--- src/rtl/mmio_uart_tx_pkg.sv ---
// Shared definitions for the memory-mapped UART transmitter: register map,
// STATUS bit positions, serializer state encoding and a parity helper.
// Optional feature macro: UART_PARITY_EN (adds an even-parity bit to each frame).
package mmio_pkg;

  localparam logic [31:0] TX_DATA_ADDR = 32'h0000_1000;
  localparam logic [31:0] STATUS_ADDR  = 32'h0000_1004;

  localparam int STAT_FULL_BIT  = 0;
  localparam int STAT_EMPTY_BIT = 1;
  localparam int STAT_BUSY_BIT  = 2;
  localparam int STAT_OVF_BIT   = 3;
  localparam int STAT_COUNT_LSB = 8;
  localparam int STAT_COUNT_MSB = 15;

  typedef enum logic [2:0] {
    IDLE   = 3'd0,
    START  = 3'd1,
    DATA   = 3'd2,
    PARITY = 3'd3,
    STOP   = 3'd4
  } uart_state_t;

  // Even parity: the parity bit makes the total count of ones even.
  function automatic logic even_parity(input logic [7:0] d);
    return ^d;
  endfunction

endpackage

--- src/rtl/mmio_uart_tx_if.sv ---
// Processor data-memory bus as seen by the UART: write strobe, address,
// write data and the combinational read data returned by the peripheral.
interface mmio_uart_tx_if;
  logic        we;
  logic [31:0] addr;
  logic [31:0] wdata;
  logic [31:0] rdata;

  modport master (output we, output addr, output wdata, input rdata);
  modport slave  (input we, input addr, input wdata, output rdata);
endinterface

--- src/rtl/mmio_uart_tx_fifo.sv ---
// First-word-fall-through TX byte FIFO. Pointers carry one extra MSB so that
// full (same index, different lap) and empty (identical pointers) are distinct.
module uart_tx_fifo #(
  parameter int WIDTH = 8,
  parameter int DEPTH = 8
) (
  input  logic                     clk,
  input  logic                     rst,
  input  logic                     push,
  input  logic                     pop,
  input  logic [WIDTH-1:0]         din,
  output logic [WIDTH-1:0]         dout,
  output logic                     full,
  output logic                     empty,
  output logic [$clog2(DEPTH):0]   count
);

  localparam int AW = $clog2(DEPTH);
  localparam logic [AW:0] PTR_ONE = (AW+1)'(1);

  logic [WIDTH-1:0] r_mem [DEPTH];
  logic [AW:0]      r_wr_ptr;
  logic [AW:0]      r_rd_ptr;
  logic             w_do_push;
  logic             w_do_pop;

  assign w_do_push = push && !full;
  assign w_do_pop  = pop && !empty;

  assign empty = (r_wr_ptr == r_rd_ptr);
  assign full  = (r_wr_ptr[AW] != r_rd_ptr[AW]) &&
                 (r_wr_ptr[AW-1:0] == r_rd_ptr[AW-1:0]);
  assign count = r_wr_ptr - r_rd_ptr;
  assign dout  = r_mem[r_rd_ptr[AW-1:0]];

  // Pointer update; storage contents are don't-care while empty, so only pointers reset.
  always_ff @(posedge clk or posedge rst) begin
    if (rst) begin
      r_wr_ptr <= '0;
      r_rd_ptr <= '0;
    end else begin
      if (w_do_push) begin
        r_wr_ptr <= r_wr_ptr + PTR_ONE;
      end else begin
        r_wr_ptr <= r_wr_ptr;
      end
      if (w_do_pop) begin
        r_rd_ptr <= r_rd_ptr + PTR_ONE;
      end else begin
        r_rd_ptr <= r_rd_ptr;
      end
    end
  end

  // Data storage write port.
  always_ff @(posedge clk) begin
    if (w_do_push) begin
      r_mem[r_wr_ptr[AW-1:0]] <= din;
    end
  end

endmodule

--- src/rtl/mmio_uart_tx.sv ---
// Memory-mapped UART transmitter: TX_DATA writes feed a byte FIFO that is
// serialized LSB first (8N1, or 8E1 when UART_PARITY_EN is defined) on tx.
// STATUS exposes full/empty/busy/overflow and the FIFO fill level.
// Optional feature macro: UART_PARITY_EN.
module mmio_uart_tx
  import mmio_pkg::*;
#(
  parameter int CLKS_PER_BIT = 434,
  parameter int FIFO_DEPTH   = 8
) (
  input  logic           clk,
  input  logic           rst,
  mmio_uart_tx_if.slave  bus,
  output logic           tx,
  output logic           irq
);

  localparam int          CNT_W     = $clog2(FIFO_DEPTH) + 1;
  localparam logic [15:0] BAUD_LAST = 16'(CLKS_PER_BIT - 1);

  uart_state_t r_state;
  uart_state_t w_next_state;

  logic [15:0]      r_baud;
  logic [7:0]       r_shift;
  logic [2:0]       r_bit_idx;
  logic             r_tx;
  logic             r_irq;
  logic             r_overflow;
`ifdef UART_PARITY_EN
  logic             r_parity;
`endif

  logic             w_sel_tx;
  logic             w_sel_stat;
  logic             w_push;
  logic             w_ovf_set;
  logic             w_ovf_clr;
  logic             w_pop;
  logic             w_tx_next;
  logic             w_bit_done;
  logic             w_busy;
  logic [7:0]       w_dout;
  logic             w_full;
  logic             w_empty;
  logic [CNT_W-1:0] w_count;
  logic [31:0]      w_status;
  logic             w_unused_wdata;

  // Address decode; a push is judged against full as it stands at cycle start.
  assign w_sel_tx   = bus.we && (bus.addr == TX_DATA_ADDR);
  assign w_sel_stat = bus.we && (bus.addr == STATUS_ADDR);
  assign w_push     = w_sel_tx && !w_full;
  assign w_ovf_set  = w_sel_tx && w_full;
  assign w_ovf_clr  = w_sel_stat && bus.wdata[STAT_OVF_BIT];

  // Only the low byte is transmitted; upper write-data bits carry no meaning.
  assign w_unused_wdata = ^bus.wdata[31:8];

  assign w_bit_done = (r_baud == BAUD_LAST);
  assign w_busy     = (r_state != IDLE);

  uart_tx_fifo #(
    .WIDTH (8),
    .DEPTH (FIFO_DEPTH)
  ) u_fifo (
    .clk   (clk),
    .rst   (rst),
    .push  (w_push),
    .pop   (w_pop),
    .din   (bus.wdata[7:0]),
    .dout  (w_dout),
    .full  (w_full),
    .empty (w_empty),
    .count (w_count)
  );

  // Serializer state register.
  always_ff @(posedge clk or posedge rst) begin
    if (rst) begin
      r_state <= IDLE;
    end else begin
      r_state <= w_next_state;
    end
  end

  // Next-state logic: each bit state holds for one full baud period.
  always_comb begin
    w_next_state = r_state;
    case (r_state)
      IDLE: begin
        if (!w_empty) begin
          w_next_state = START;
        end else begin
          w_next_state = IDLE;
        end
      end
      START: begin
        if (w_bit_done) begin
          w_next_state = DATA;
        end else begin
          w_next_state = START;
        end
      end
      DATA: begin
        if (w_bit_done && (r_bit_idx == 3'd7)) begin
`ifdef UART_PARITY_EN
          w_next_state = PARITY;
`else
          w_next_state = STOP;
`endif
        end else begin
          w_next_state = DATA;
        end
      end
`ifdef UART_PARITY_EN
      PARITY: begin
        if (w_bit_done) begin
          w_next_state = STOP;
        end else begin
          w_next_state = PARITY;
        end
      end
`endif
      STOP: begin
        if (w_bit_done) begin
          if (!w_empty) begin
            w_next_state = START;
          end else begin
            w_next_state = IDLE;
          end
        end else begin
          w_next_state = STOP;
        end
      end
      default: begin
        w_next_state = IDLE;
      end
    endcase
  end

  // Per-state outputs: line level for the next cycle and FIFO pop strobe.
  always_comb begin
    w_pop     = 1'b0;
    w_tx_next = 1'b1;
    case (r_state)
      IDLE: begin
        w_pop     = !w_empty;
        w_tx_next = 1'b1;
      end
      START: begin
        w_tx_next = 1'b0;
      end
      DATA: begin
        w_tx_next = r_shift[0];
      end
`ifdef UART_PARITY_EN
      PARITY: begin
        w_tx_next = r_parity;
      end
`endif
      STOP: begin
        // Popping in the last stop cycle lets the next frame start with no gap.
        w_pop     = w_bit_done && !w_empty;
        w_tx_next = 1'b1;
      end
      default: begin
        w_pop     = 1'b0;
        w_tx_next = 1'b1;
      end
    endcase
  end

  // Baud counter, shift register and bit index; a pop always restarts the bit timer.
  always_ff @(posedge clk or posedge rst) begin
    if (rst) begin
      r_baud    <= 16'd0;
      r_shift   <= 8'd0;
      r_bit_idx <= 3'd0;
`ifdef UART_PARITY_EN
      r_parity  <= 1'b0;
`endif
    end else if (w_pop) begin
      r_baud    <= 16'd0;
      r_shift   <= w_dout;
      r_bit_idx <= 3'd0;
`ifdef UART_PARITY_EN
      r_parity  <= even_parity(w_dout);
`endif
    end else if (r_state == IDLE) begin
      r_baud    <= 16'd0;
    end else if (w_bit_done) begin
      r_baud <= 16'd0;
      if (r_state == DATA) begin
        r_shift   <= {1'b0, r_shift[7:1]};
        r_bit_idx <= r_bit_idx + 3'd1;
      end else begin
        r_shift   <= r_shift;
        r_bit_idx <= r_bit_idx;
      end
    end else begin
      r_baud <= r_baud + 16'd1;
    end
  end

  // Registered line driver and all-sent interrupt; reset forces the line idle at once.
  always_ff @(posedge clk or posedge rst) begin
    if (rst) begin
      r_tx  <= 1'b1;
      r_irq <= 1'b1;
    end else begin
      r_tx  <= w_tx_next;
      r_irq <= w_empty && !w_busy;
    end
  end

  // Sticky overflow flag; set and clear come from different addresses so never collide.
  always_ff @(posedge clk or posedge rst) begin
    if (rst) begin
      r_overflow <= 1'b0;
    end else if (w_ovf_set) begin
      r_overflow <= 1'b1;
    end else if (w_ovf_clr) begin
      r_overflow <= 1'b0;
    end else begin
      r_overflow <= r_overflow;
    end
  end

  // Read mux: only STATUS returns data; every other address reads as zero.
  always_comb begin
    w_status = 32'h0000_0000;
    if (bus.addr == STATUS_ADDR) begin
      w_status[STAT_FULL_BIT]                 = w_full;
      w_status[STAT_EMPTY_BIT]                = w_empty;
      w_status[STAT_BUSY_BIT]                 = w_busy;
      w_status[STAT_OVF_BIT]                  = r_overflow;
      w_status[STAT_COUNT_MSB:STAT_COUNT_LSB] = 8'(w_count);
    end else begin
      w_status = 32'h0000_0000;
    end
  end

  assign bus.rdata = w_status;
  assign tx        = r_tx;
  assign irq       = r_irq;

endmodule

--- src/flat_wrapper.sv ---
// flat-port wrapper written by rule: the top's interface ports become plain ports
module mmio_uart_tx_flat import mmio_pkg::*;
#(
  parameter int CLKS_PER_BIT = 434,
  parameter int FIFO_DEPTH   = 8
)
  (clk, rst, tx, irq, bus_we, bus_addr, bus_wdata, bus_rdata);
  mmio_uart_tx_if bus_i ();
  input  logic clk;
  input  logic rst;
  output logic tx;
  output logic irq;
  input wire logic [$bits(bus_i.we)-1:0] bus_we;
  input wire logic [$bits(bus_i.addr)-1:0] bus_addr;
  input wire logic [$bits(bus_i.wdata)-1:0] bus_wdata;
  output wire logic [$bits(bus_i.rdata)-1:0] bus_rdata;
  assign bus_i.we = bus_we;
  assign bus_i.addr = bus_addr;
  assign bus_i.wdata = bus_wdata;
  assign bus_rdata = bus_i.rdata;
  mmio_uart_tx #(.CLKS_PER_BIT(CLKS_PER_BIT), .FIFO_DEPTH(FIFO_DEPTH)) u_core (.clk(clk), .rst(rst), .bus(bus_i), .tx(tx), .irq(irq));
endmodule
--- config.mk ---
export PLATFORM = asap7
export DESIGN_NAME = mmio_uart_tx_flat
export DESIGN_NICKNAME = d
export VERILOG_FILES = /design/src/rtl/mmio_uart_tx_pkg.sv /design/src/rtl/mmio_uart_tx_if.sv /design/src/rtl/mmio_uart_tx_fifo.sv /design/src/rtl/mmio_uart_tx.sv /design/src/flat_wrapper.sv
export SDC_FILE = /design/constraint.sdc
export NUM_CORES = 1
export LEC_CHECK = 0
export ABC_AREA = 1
export ABC_CLOCK_PERIOD_IN_PS = 290
export BUFFER_PORTS_ARGS = -buffer_cell BUFx2_ASAP7_75t_R
export CORE_MARGIN = 0.75
export CORE_UTILIZATION = 49
export CORNER = BC
export CTS_CLUSTER_DIAMETER = 30
export CTS_CLUSTER_SIZE = 30
export DETAILED_ROUTE_END_ITERATION = 8
export GPL_TIMING_DRIVEN = 0
export PLACE_DENSITY = 0.73
export REMOVE_ABC_BUFFERS = 1
export SYNTH_ARGS = -nofsm -noshare
export SYNTH_HDL_FRONTEND = slang
export SYNTH_SLANG_ARGS = --single-unit
--- constraint.sdc ---
# times in ps, capacitances in fF
create_clock -name clk -period 290 [get_ports clk]
set_clock_uncertainty 10 [all_clocks]
set_input_delay 87 -clock clk [delete_from_list [all_inputs] [get_ports clk]]
set_output_delay 87 -clock clk [all_outputs]
set_load 2 [all_outputs]
* Word level (Yosys, flattened, before mapping) *
Memories as Yosys holds them, arrays and structs flattened.
Index checks and enable logic that the tools add are counted.

storage, ports and cells
  bits in latches = 0
  output and inout port bits = 34
  ROM bits = 0
  memories = 1
  input port bits = 67
  memory bits (writable) = 64
  register bits after elaboration = 41
  logic and storage cells = 70

memories
  memory               depth  bits a word  rd ports  clocked after memory_dff  write ports  line                     source
  u_core.u_fifo.r_mem  8      8            1         0                         1            mmio_uart_tx_fifo.sv:21  logic [WIDTH-1:0] r_mem [DEPTH];

cells by class
  multiply operators = 0
  multiplexer cells = 24
  bitwise operators = 0
  shifts and indexed selects = 0
  equality and inequality tests = 11
  div/mod/pow operators = 0
  add/sub/neg operators = 5
  reductions and logical operators = 20
  order comparisons = 0

operators by type and width
  operator                                               count
  equality test 32 x 13 -> 1 bit, second input constant  2
  2-to-1 mux 16 bit                                      3
  2-to-1 mux 8 bit                                       4
  2-to-1 mux 3 bit                                       6
  adder 16 x 1 -> 16 bit, second input constant          1
  equality test 16 x 9 -> 1 bit, second input constant   1
  one-hot mux 3 bit (4 select lines)                     1
  logical AND 1 bit                                      11
  adder 4 x 1 -> 4 bit, second input constant            2
  2-to-1 mux 4 bit                                       2
  equality test 3 bit, second input constant             2
  nonzero test 2 bit                                     3
  2-to-1 mux 1 bit                                       5
  equality test 4 bit                                    1
  one-hot mux 1 bit (2 select lines)                     2
  subtractor 4 bit                                       1
  adder 3 x 1 -> 3 bit, second input constant            1
  equality test 3 x 1 -> 1 bit, second input constant    1
  equality test 3 x 2 -> 1 bit, second input constant    1
  equality test 3 bit                                    1
  logical NOT 1 bit                                      3
  logical NOT 3 bit                                      1
  AND reduction 3 bit                                    1
  nonzero test 3 bit                                     1
  other kinds (3)                                        3

* Logic depth before layout (Yosys ltp) *
Gate-level depths: netlist of the first run.

  depth after elaboration = 7
  depth in mapped cells = 11
  gate-level depth less buffers = 10

* Hierarchy *
From an unflattened synthesis of the first run, not the netlist that was laid out.

second synthesis, totals
  cells, all modules = 854
  area total of the unflattened synthesis = 110.298 um^2

by module, submodules not included
  module        sequential area each (um^2)  area an instance (um^2)  cells each  times used
  uart_tx_fifo  21.695                       71.325                   531         1
  mmio_uart_tx  12.510                       38.972                   323         1

* Worst setup path after synthesis of the first run *
OpenSTA, ideal clock, no wires.

  path kind = reg2out
  from = register u_core.u_fifo.r_rd_ptr[0]
  to = output port bus_rdata[11]
  arrival = 217.5 ps
  data required time = 193.0 ps
  path buffers = 3
  cell stages (with the launch flop) = 10
  slack = -24.5 ps
  cells stage by stage = DFFASRHQNx1 > BUFx3 > INVx1 > BUFx2 > BUFx2 > NAND2x1 > FAx1 > FAx1 > XOR2x2 > NOR2x1

between the ends
  cells in the longest elaborated chain, start to end = 2

ends and longest elaborated chain
  element                   line                     source
  start: declaration        mmio_uart_tx_fifo.sv:23  logic [AW:0] r_rd_ptr;
  start signal: assignment  mmio_uart_tx_fifo.sv:48  r_rd_ptr <= r_rd_ptr + PTR_ONE;
  start signal: assignment  mmio_uart_tx_fifo.sv:50  r_rd_ptr <= r_rd_ptr;
  subtractor 4 bit          mmio_uart_tx_fifo.sv:33  assign count = r_wr_ptr - r_rd_ptr;
  2-to-1 mux 4 bit          mmio_uart_tx.sv:233      if (bus.addr == STATUS_ADDR) begin
  end: declaration          flat_wrapper.sv:16       output wire logic [$bits(bus_i.rdata)-1:0] bus_rdata;

Every way passes these cells.

* Worst setup path in the final report of the first run *
Ends and elaborated chain as after synthesis.

==> results of run 1 <==
## through the flow
| stage | hold WS [ps] | total power [mW] | area [sq um] | cells |
|---|---|---|---|---|
| floorplan | 27.8 | 0.498 | 98.0 | 786 |
| global placement | 29.1 | 0.524 | 105 | 944 |
| detailed placement | 29.2 | 0.525 | 105 | 944 |
| CTS | 29.5 | 0.852 | 110 | 982 |
| global route | 31.4 | 0.872 | 114 | 1015 |
| finish | 30.1 | 0.852 | 114 | 1015 |
## synthesized netlist by cell type (10+ instances only)
cell	count	share of area (%)
AND3x1	19	1.6
NAND2x2	19	2.7
NAND2x1	115	9.8
NAND3x1	60	9.4
AO21x1	43	3.7
DFFHQNx1	64	18
DFFASRHQNx1	41	15
INVx1	123	5.3
NOR2x2	10	1.4
NOR2x1	47	4.0
AOI22x1	14	2.0
AOI21x1	18	2.1
OAI21x1	94	11
BUFx2	46	3.3
## kinds of logic after synthesis
| kind of cell | share of synthesized area [%] |
|---|---|
| other | 0.0856 |
| flip-flops | 33.5 |
| adder cells (fa/ha/maj) | 0.399 |
| AO/OA/AOI/OAI | 19.5 |
| buffers and inverters | 12.3 |
| XOR/XNOR | 1.91 |
| AND/OR/NAND/NOR | 32.3 |
## power groups by stage
stage          clock network [mW]  logic, mW  registers (mW)
6_report                    0.342     0.0506           0.459
5_1_grt                     0.359     0.0535           0.459
4_1_cts                     0.343     0.0502           0.459
3_5_place_dp                    0     0.0476           0.477
3_3_place_gp                    0     0.0474           0.477
2_1_floorplan                   0     0.0215           0.477
## flip-flops by register name (all words and copies together), names as in the netlist
register,count
u_core.irq,1
u_core.r_baud,16
u_core.r_bit_idx,3
u_core.r_overflow,1
u_core.r_shift,8
u_core.r_state,3
u_core.tx,1
u_core.u_fifo.r_mem,64
u_core.u_fifo.r_rd_ptr,4
u_core.u_fifo.r_wr_ptr,4
## worst register-to-register path, stage by stage, from the launching register on
cell,delay [ps]
DFFASRHQNx1,45
BUFx6f,18
BUFx6f,15
BUFx12f,12
XOR2x1,21
NOR2x2,12
BUFx6f,14
NAND3x2,8
BUFx6f,19
INVx4,10
NOR2x2,17
NAND2x2,42
NAND2x1,23
OAI21x1,8
## metal layers
metal	vias to the layer above	routed length [microns]
M6	0	0
M1	2638	-
M2	3657	712
M3	343	927
M4	73	147
M5	2	65
M7	-	0
## layout make-up
type,instances,area (sq um),area share (%)
Sequential cell,105,34.2,29.9
Tap cell,106,3.09,2.70
Inverter,127,5.83,5.10
Tie cell,65,2.84,2.48
Timing Repair inverter,1,0.0583,0.0510
Clock inverter,5,1.18,1.03
Multi-Input combinational cell,493,56.5,49.3
Clock buffer,11,1.27,1.11
Timing Repair Buffer,102,9.49,8.29
## worst paths after layout
| path | from | endpoint | depth (start not counted) |
|---|---|---|---|
| setup / recovery | u_core.u_fifo.r_rd_ptr[0]$_DFFE_PP0P_ | bus_rdata[11] | 8 |
| hold / removal | u_core.r_overflow$_DFFE_PP0P_ | u_core.r_overflow$_DFFE_PP0P_ | 1 |
| setup reg to reg | u_core.u_fifo.r_rd_ptr[0]$_DFFE_PP0P_ | u_core.u_fifo.r_mem[3][1]$_DFFE_PP_ | 13 |
| hold reg to reg | u_core.r_overflow$_DFFE_PP0P_ | u_core.r_overflow$_DFFE_PP0P_ | 1 |
| max in group asynchronous | rst | u_core.tx$_DFF_PP1_ | 2 |
| min in group asynchronous | rst | u_core.r_state[2]$_DFF_PP0_ | 2 |
## what timing repair did
action,4_1_cts,5_1_grt
setup buffers,19,31
pin swaps,20,14
endpoints found under the setup margin,88,53
gates cloned,3,2
resized for setup,29,8
==> results by group, run 1 <==
Run status
  – Outcome: finished, violations left
  – Failing checks: setup timing

Clock tree
  – CTS H-Tree Depth: 3
  – Skew-Pair Late Insertion Delay: around 53 ps
  – TritonCTS clock tree: built
  – Root Driver: BUFx4
  – Max Buffers Root-to-Sink: 2
  – Clock transition at the registers of the reported paths: 25 ps
  – Total clock sinks: 105
  – CTS Buf Count: 9
  – Hold_buf cts: 0

Drt
  – WL final: roughly 1900 microns
  – Drt pass-1 iters: 3
  – Via density: roughly 6.6
  – Routed via count: 6,713
  – Drt wl/cell: 1.83 microns
  – Post-route ant nets: 0
  – Initial DRC Count: ~110
  – DRC violations left: 0

Placement
  – Pre-CTS WS: -196 ps
  – HPWL Detailed: approximately 1200 microns
  – IO Port Bufs: 52
  – Final GP Congestion: about 0.55

STA
  – Min Tclk post-route: 327 ps
  – Setup TNS: -204 ps
  – Fin crit share: 113%
  – Unrepaired setup endpoints after global routing: yes
  – Slew Viols, Final: 0
  – Relative slew margins: between 15 and 20%
  – Hold Violations, Final: 0
  – Setup-failing EPs final: 8
  – F_max: 3060 MHz
  – Setup WS post-layout: -37.1 ps
  – Worst Tran Pin Value: roughly 260 ps

Floorplanning
  – Die Y: around 16 microns
  – Initial Utilization: 49.5%
  – Core ar.: 206 sq um
  – I/O pins: slightly above 100
  – Total die area: 254 sq um
  – # rows: 53
  – Die Span X: 15.9 microns

Critical path
  – Setup CP Type: flip-flop to output pin
  – Critical Path Fanout Max: 3
  – Slowest stage cell on the critical path: DFFASRHQNx1
  – Startpoint types: flip-flop
  – Critical Path, Cell by Cell: BUFx6f > INVx8 > NAND2x2 > FAx1 > FAx1 > XOR2x2 > NOR2x1 > BUFx3
  – CP bufs+invs: 3
  – CP delay by family, top: flip-flops
  – Most used cell, CP: FAx1
  – R2r setup slk: 7 ps
  – Critical path endpoint category: output pin
  – Slowest cell delay on critical path: between 40 and 50 ps
  – Worst EP required: 193 ps
  – Arr. time, crit path: 230 ps

Power and ir drop
  – Clock power frac: 40.2%
  – P_sw: 251 uW
  – Leak Pwr: about 70 nW
  – Part of the power in registers: 53.9%
  – Worst vdd ir: 3.02 mV
  – Comb power frac: 5.9%
  – Power per Cell Area: 7440 nW/um^2
  – Internal power: approximately 600 uW
  – Sw Share: approximately 30%

Yosys
  – Synth Register Bits: ~110
  – Post-synth design cell area: 102 sq um
  – Synth Flop Type: DFFHQNx1
  – Fraction of registers with async set/reset: approximately 39%
  – Unique masters post-synth: 40
  – Seq/Total Area, Yosys: about a third
  – Mean Syn Cell Area: between 0.1 and 0.15 sq um
  – Synthesis Warnings: 1
  – Synthesized instance count: 792

Global route
  – Routing usage on M4: roughly 1.8%
  – Grt M3 use: a little under a fifth
  – Pin count of the biggest net entering global routing: 42
  – Vias in the first global route: 6,123
  – Overall global routing resource usage: a little under a tenth
  – M2 Usage GRT: 21.1%
  – Global-route wire length before repair: 2890 microns
  – Total grt overflow: 0
  – GRT busiest layer: M2

Layout
  – Most frequent cells in the layout: INVx1, NAND2x1, OAI21x1, DFFHQNx1, NAND3x1
  – Diodes inserted: 0
  – Commonest non-fill, non-tap cell in the layout: INVx1
  – Share of cells above drive strength 1: 21.3%
  – Syn-to-layout area delta: 12.0%
  – Finished Core Util: between 50% and 60%
  – Fill cells: between 1,000 and 1,500
  – # nets final: 973

Flow run
  – Maxcap violations: 0

Hold path
  – Hold crit path type: flip-flop to flip-flop
Note: power is estimated with default switching activity, not from simulation.
==> inputs of run 2 (changes only) <==
CORE_UTILIZATION = 53   (was 49)
PLACE_DENSITY = 0.78   (was 0.73)
==> run 2 against run 1 <==
Compared with the run above: the flow still finishes with violations (setup timing); worst hold slack worse by 0.46 ps; clock power is essentially flat; final cell count down 1.8%; worst setup slack better by 3.6 ps; combinational power decreased by 3%; critical path depth is the same; clock-buffer cell count grew 2.
==> results by group, run 2 (synthesis results as in run 1) <==
Power and ir drop
  – Power per Cell Area: 7570 nW/um^2 (+1.7%)
  – Comb power frac: 5.8% (about the same)
  – Worst vdd ir: 3.15 mV (+4.2%)
  – Part of the power in registers: 54.2% (+0.3 points)
  – Post-layout power: 847 uW (-0.55%)
  – Sw Share: 27.1% (-2.5 points)
  – P_sw: 229 uW (-8.8%)
  – Internal power: 618 uW (+2.9%)
  – Leak Pwr: 69.3 nW (-3.3%)
  – Clock power frac: 40.0% (-0.2 points)

Floorplanning
  – Die Y: 15.4 microns (-3.5%)
  – Initial Utilization: 53.5% (+3.9 points)
  – I/O pins: 101 (unchanged)
  – # rows: 51 (-3.8%)
  – Total die area: 237 sq um (-6.9%)
  – Die Span X: 15.4 microns (-3.5%)
  – Core ar.: 191 sq um (-7.4%)

Clock tree
  – Clock transition at the registers of the reported paths: 24 ps (about the same)
  – TritonCTS clock tree: built
  – CTS Buf Count: 9 (unchanged)
  – Total clock sinks: 105 (unchanged)
  – Max Buffers Root-to-Sink: 2 (unchanged)
  – Skew-Pair Late Insertion Delay: 52 ps (about the same)
  – Hold_buf cts: 0 (unchanged)
  – CTS H-Tree Depth: 3 (unchanged)
  – Root Driver: BUFx4

Drt
  – Routed via count: 6,701 (-0.18%)
  – Initial DRC Count: 77 (-29%)
  – WL M3: 940 microns (+1.4%)
  – Drt wl/cell: 1.85 microns (+1.1%)
  – Via density: 6.72 (+1.6%)
  – Wl on M2: 671 microns (-5.8%)
  – Drt pass-1 iters: 4 (+1)
  – Post-route ant nets: 0 (unchanged)
  – DRC violations left: 0 (unchanged)
  – M4 wire len: 165 microns (+12%)
  – WL final: 1840 microns (-0.70%)

STA
  – Setup TNS: -172 ps (+31.7 ps)
  – Unrepaired setup endpoints after global routing: yes
  – Fin crit share: 112% (-1.3 points)
  – Min Tclk post-route: 323 ps (-3.63 ps)
  – Setup WS post-layout: -33.5 ps (+3.63 ps)
  – Relative slew margins: 19.9% (+2.3 points)
  – Worst Tran Pin Value: 256 ps (-7.21 ps)
  – Setup-failing EPs final: 8 (unchanged)
  – F_max: 3090 MHz (+1.1%)
  – Slew Viols, Final: 0 (unchanged)
  – Hold Violations, Final: 0 (unchanged)

Global route
  – Pin count of the biggest net entering global routing: 42 (unchanged)
  – Global-route wire length before repair: 2860 microns (-1.1%)
  – Overall global routing resource usage: 9.57% (+0.55 points)
  – Total grt overflow: 0 (unchanged)
  – Vias in the first global route: 6,043 (-1.3%)

Critical path
  – Arr. time, crit path: 226 ps (-4 ps)
  – Worst EP required: 193 ps (about the same)
  – Critical Path, Cell by Cell: BUFx6f > INVx8 > NAND2x2 > FAx1 > FAx1 > XOR2x2 > NOR2x1 > BUFx3
  – Setup CP Type: flip-flop to output pin
  – Critical path endpoint category: output pin
  – Startpoint types: flip-flop
  – Slowest stage cell on the critical path: DFFASRHQNx1
  – Most used cell, CP: FAx1
  – Slowest cell delay on critical path: 46 ps (about the same)
  – Critical Path Fanout Max: 3 (unchanged)

Layout
  – Syn-to-layout area delta: 9.46%
  – Share of cells above drive strength 1: 20.2% (-1.1 points)
  – Commonest non-fill, non-tap cell in the layout: INVx1
  – Diodes inserted: 0 (unchanged)
  – Max FFs per register: 64 (unchanged)
  – # nets final: 959 (-1.4%)
  – Most frequent cells in the layout: INVx1, NAND2x1, OAI21x1, DFFHQNx1, NAND3x1

Placement
  – Final GP Congestion: 0.552 (+0.42%)
  – HPWL Detailed: 1160 microns (-3.1%)
  – IO Port Bufs: 52 (unchanged)

Run status
  – Failing checks: setup timing
  – Outcome: finished, violations left

Flow run
  – Maxcap violations: 0 (unchanged)

Hold path
  – Hold crit path type: flip-flop to flip-flop
-- run 2: changes by cell type in the layout (fill, tap and decap cells not counted) --
cell and delta:
BUFx12f -2, BUFx6f -9, BUFx3 -4, NAND3x1 -1, INVx2 +1, NAND2x2 +1
CKINVDCx8 -2, CKINVDCx5p33 -1, NAND3x2 +1, BUFx24 +1, BUFx12 -1, BUFx2 +2
-- run 2: layout make-up --
| type | instances | area, sq um |
|---|---|---|
| inverter | 127 | 5.83 |
| sequential | 105 | 34.2 |
| tap | 102 | 2.97 |
| timing repair inverter | 1 | 0.0583 |
| timing repair buffer | 87 | 7.30 |
| multi-input combinational | 494 | 56.7 |
| fill | 1037 | 79.2 |
| clock buffer | 13 | 1.62 |
| tie | 65 | 2.84 |
| clock inverter | 3 | 0.277 |
-- run 2: final timing paths --
path / startpoint / endpoint / slack (ps) / depth (start not counted)
max: u_core.u_fifo.r_rd_ptr[0]$_DFFE_PP0P_ / bus_rdata[11] / -33 / 8
max reg2reg: u_core.u_fifo.r_rd_ptr[0]$_DFFE_PP0P_ / u_core.u_fifo.r_mem[2][0]$_DFFE_PP_ / 6 / 11
max in group asynchronous: rst / u_core.tx$_DFF_PP1_ / 102 / 2
min reg2reg: u_core.r_overflow$_DFFE_PP0P_ / u_core.r_overflow$_DFFE_PP0P_ / 30 / 1
min: u_core.r_overflow$_DFFE_PP0P_ / u_core.r_overflow$_DFFE_PP0P_ / 30 / 1
min in group asynchronous: rst / u_core.r_baud[8]$_DFF_PP0_ / 89 / 2
-- run 2: worst max-delay path: cells and delay by family, from the launching register on --
family / cells / cell delay (ps)
and+or+nand+nor: 2 / 16
xor gates and xnor gates: 1 / 30
DFF: 1 / 46
buffers and inverters: 3 / 38
adders and majority gates: 2 / 42
-- run 2: repair_timing --
| action | CTS | global route |
|---|---|---|
| setup buffers | 24 | 12 |
| cloned | 3 | 3 |
| pin swaps | 14 | 10 |
| endpoints found under the setup margin | 87 | 21 |
| gates resized for setup | 30 | 6 |
-- run 2: metrics by stage --
step | setup slack [ps] | utilization, % | cell area [sq um] | cells | hold slack, ps
CTS | -36.3 | 57.7 | 110 | 983 | 29.6
detailed placement | -189 | 54.8 | 105 | 940 | 29.3
global route | -41.7 | 58.5 | 112 | 997 | 31.0
global placement | -192 | 54.8 | 105 | 940 | 29.1
finish | -33.5 | 58.5 | 112 | 997 | 29.6
floorplan | -125 | - | 98.0 | 786 | 27.8
-- run 2: routing by layer --
layer  track usage, %  vias to the layer above  part of all wire (%)
M6                  0                        0                     0
M2               21.9                     3619                    36
M5               2.30                        0                   3.4
M7                  0                        -                     0
M1                  -                     2613                     -
M4               2.18                       78                   9.0
M3               20.0                      391                    51
-- run 2: power groups by stage --
stage	Combinational, mW	Sequential, mW	Clock (mW)
final	0.0492	0.459	0.339
after global routing	0.0521	0.459	0.353
after CTS	0.0487	0.459	0.339
after detailed placement	0.0474	0.477	0
after global placement	0.0473	0.477	0
after floorplan	0.0215	0.477	0
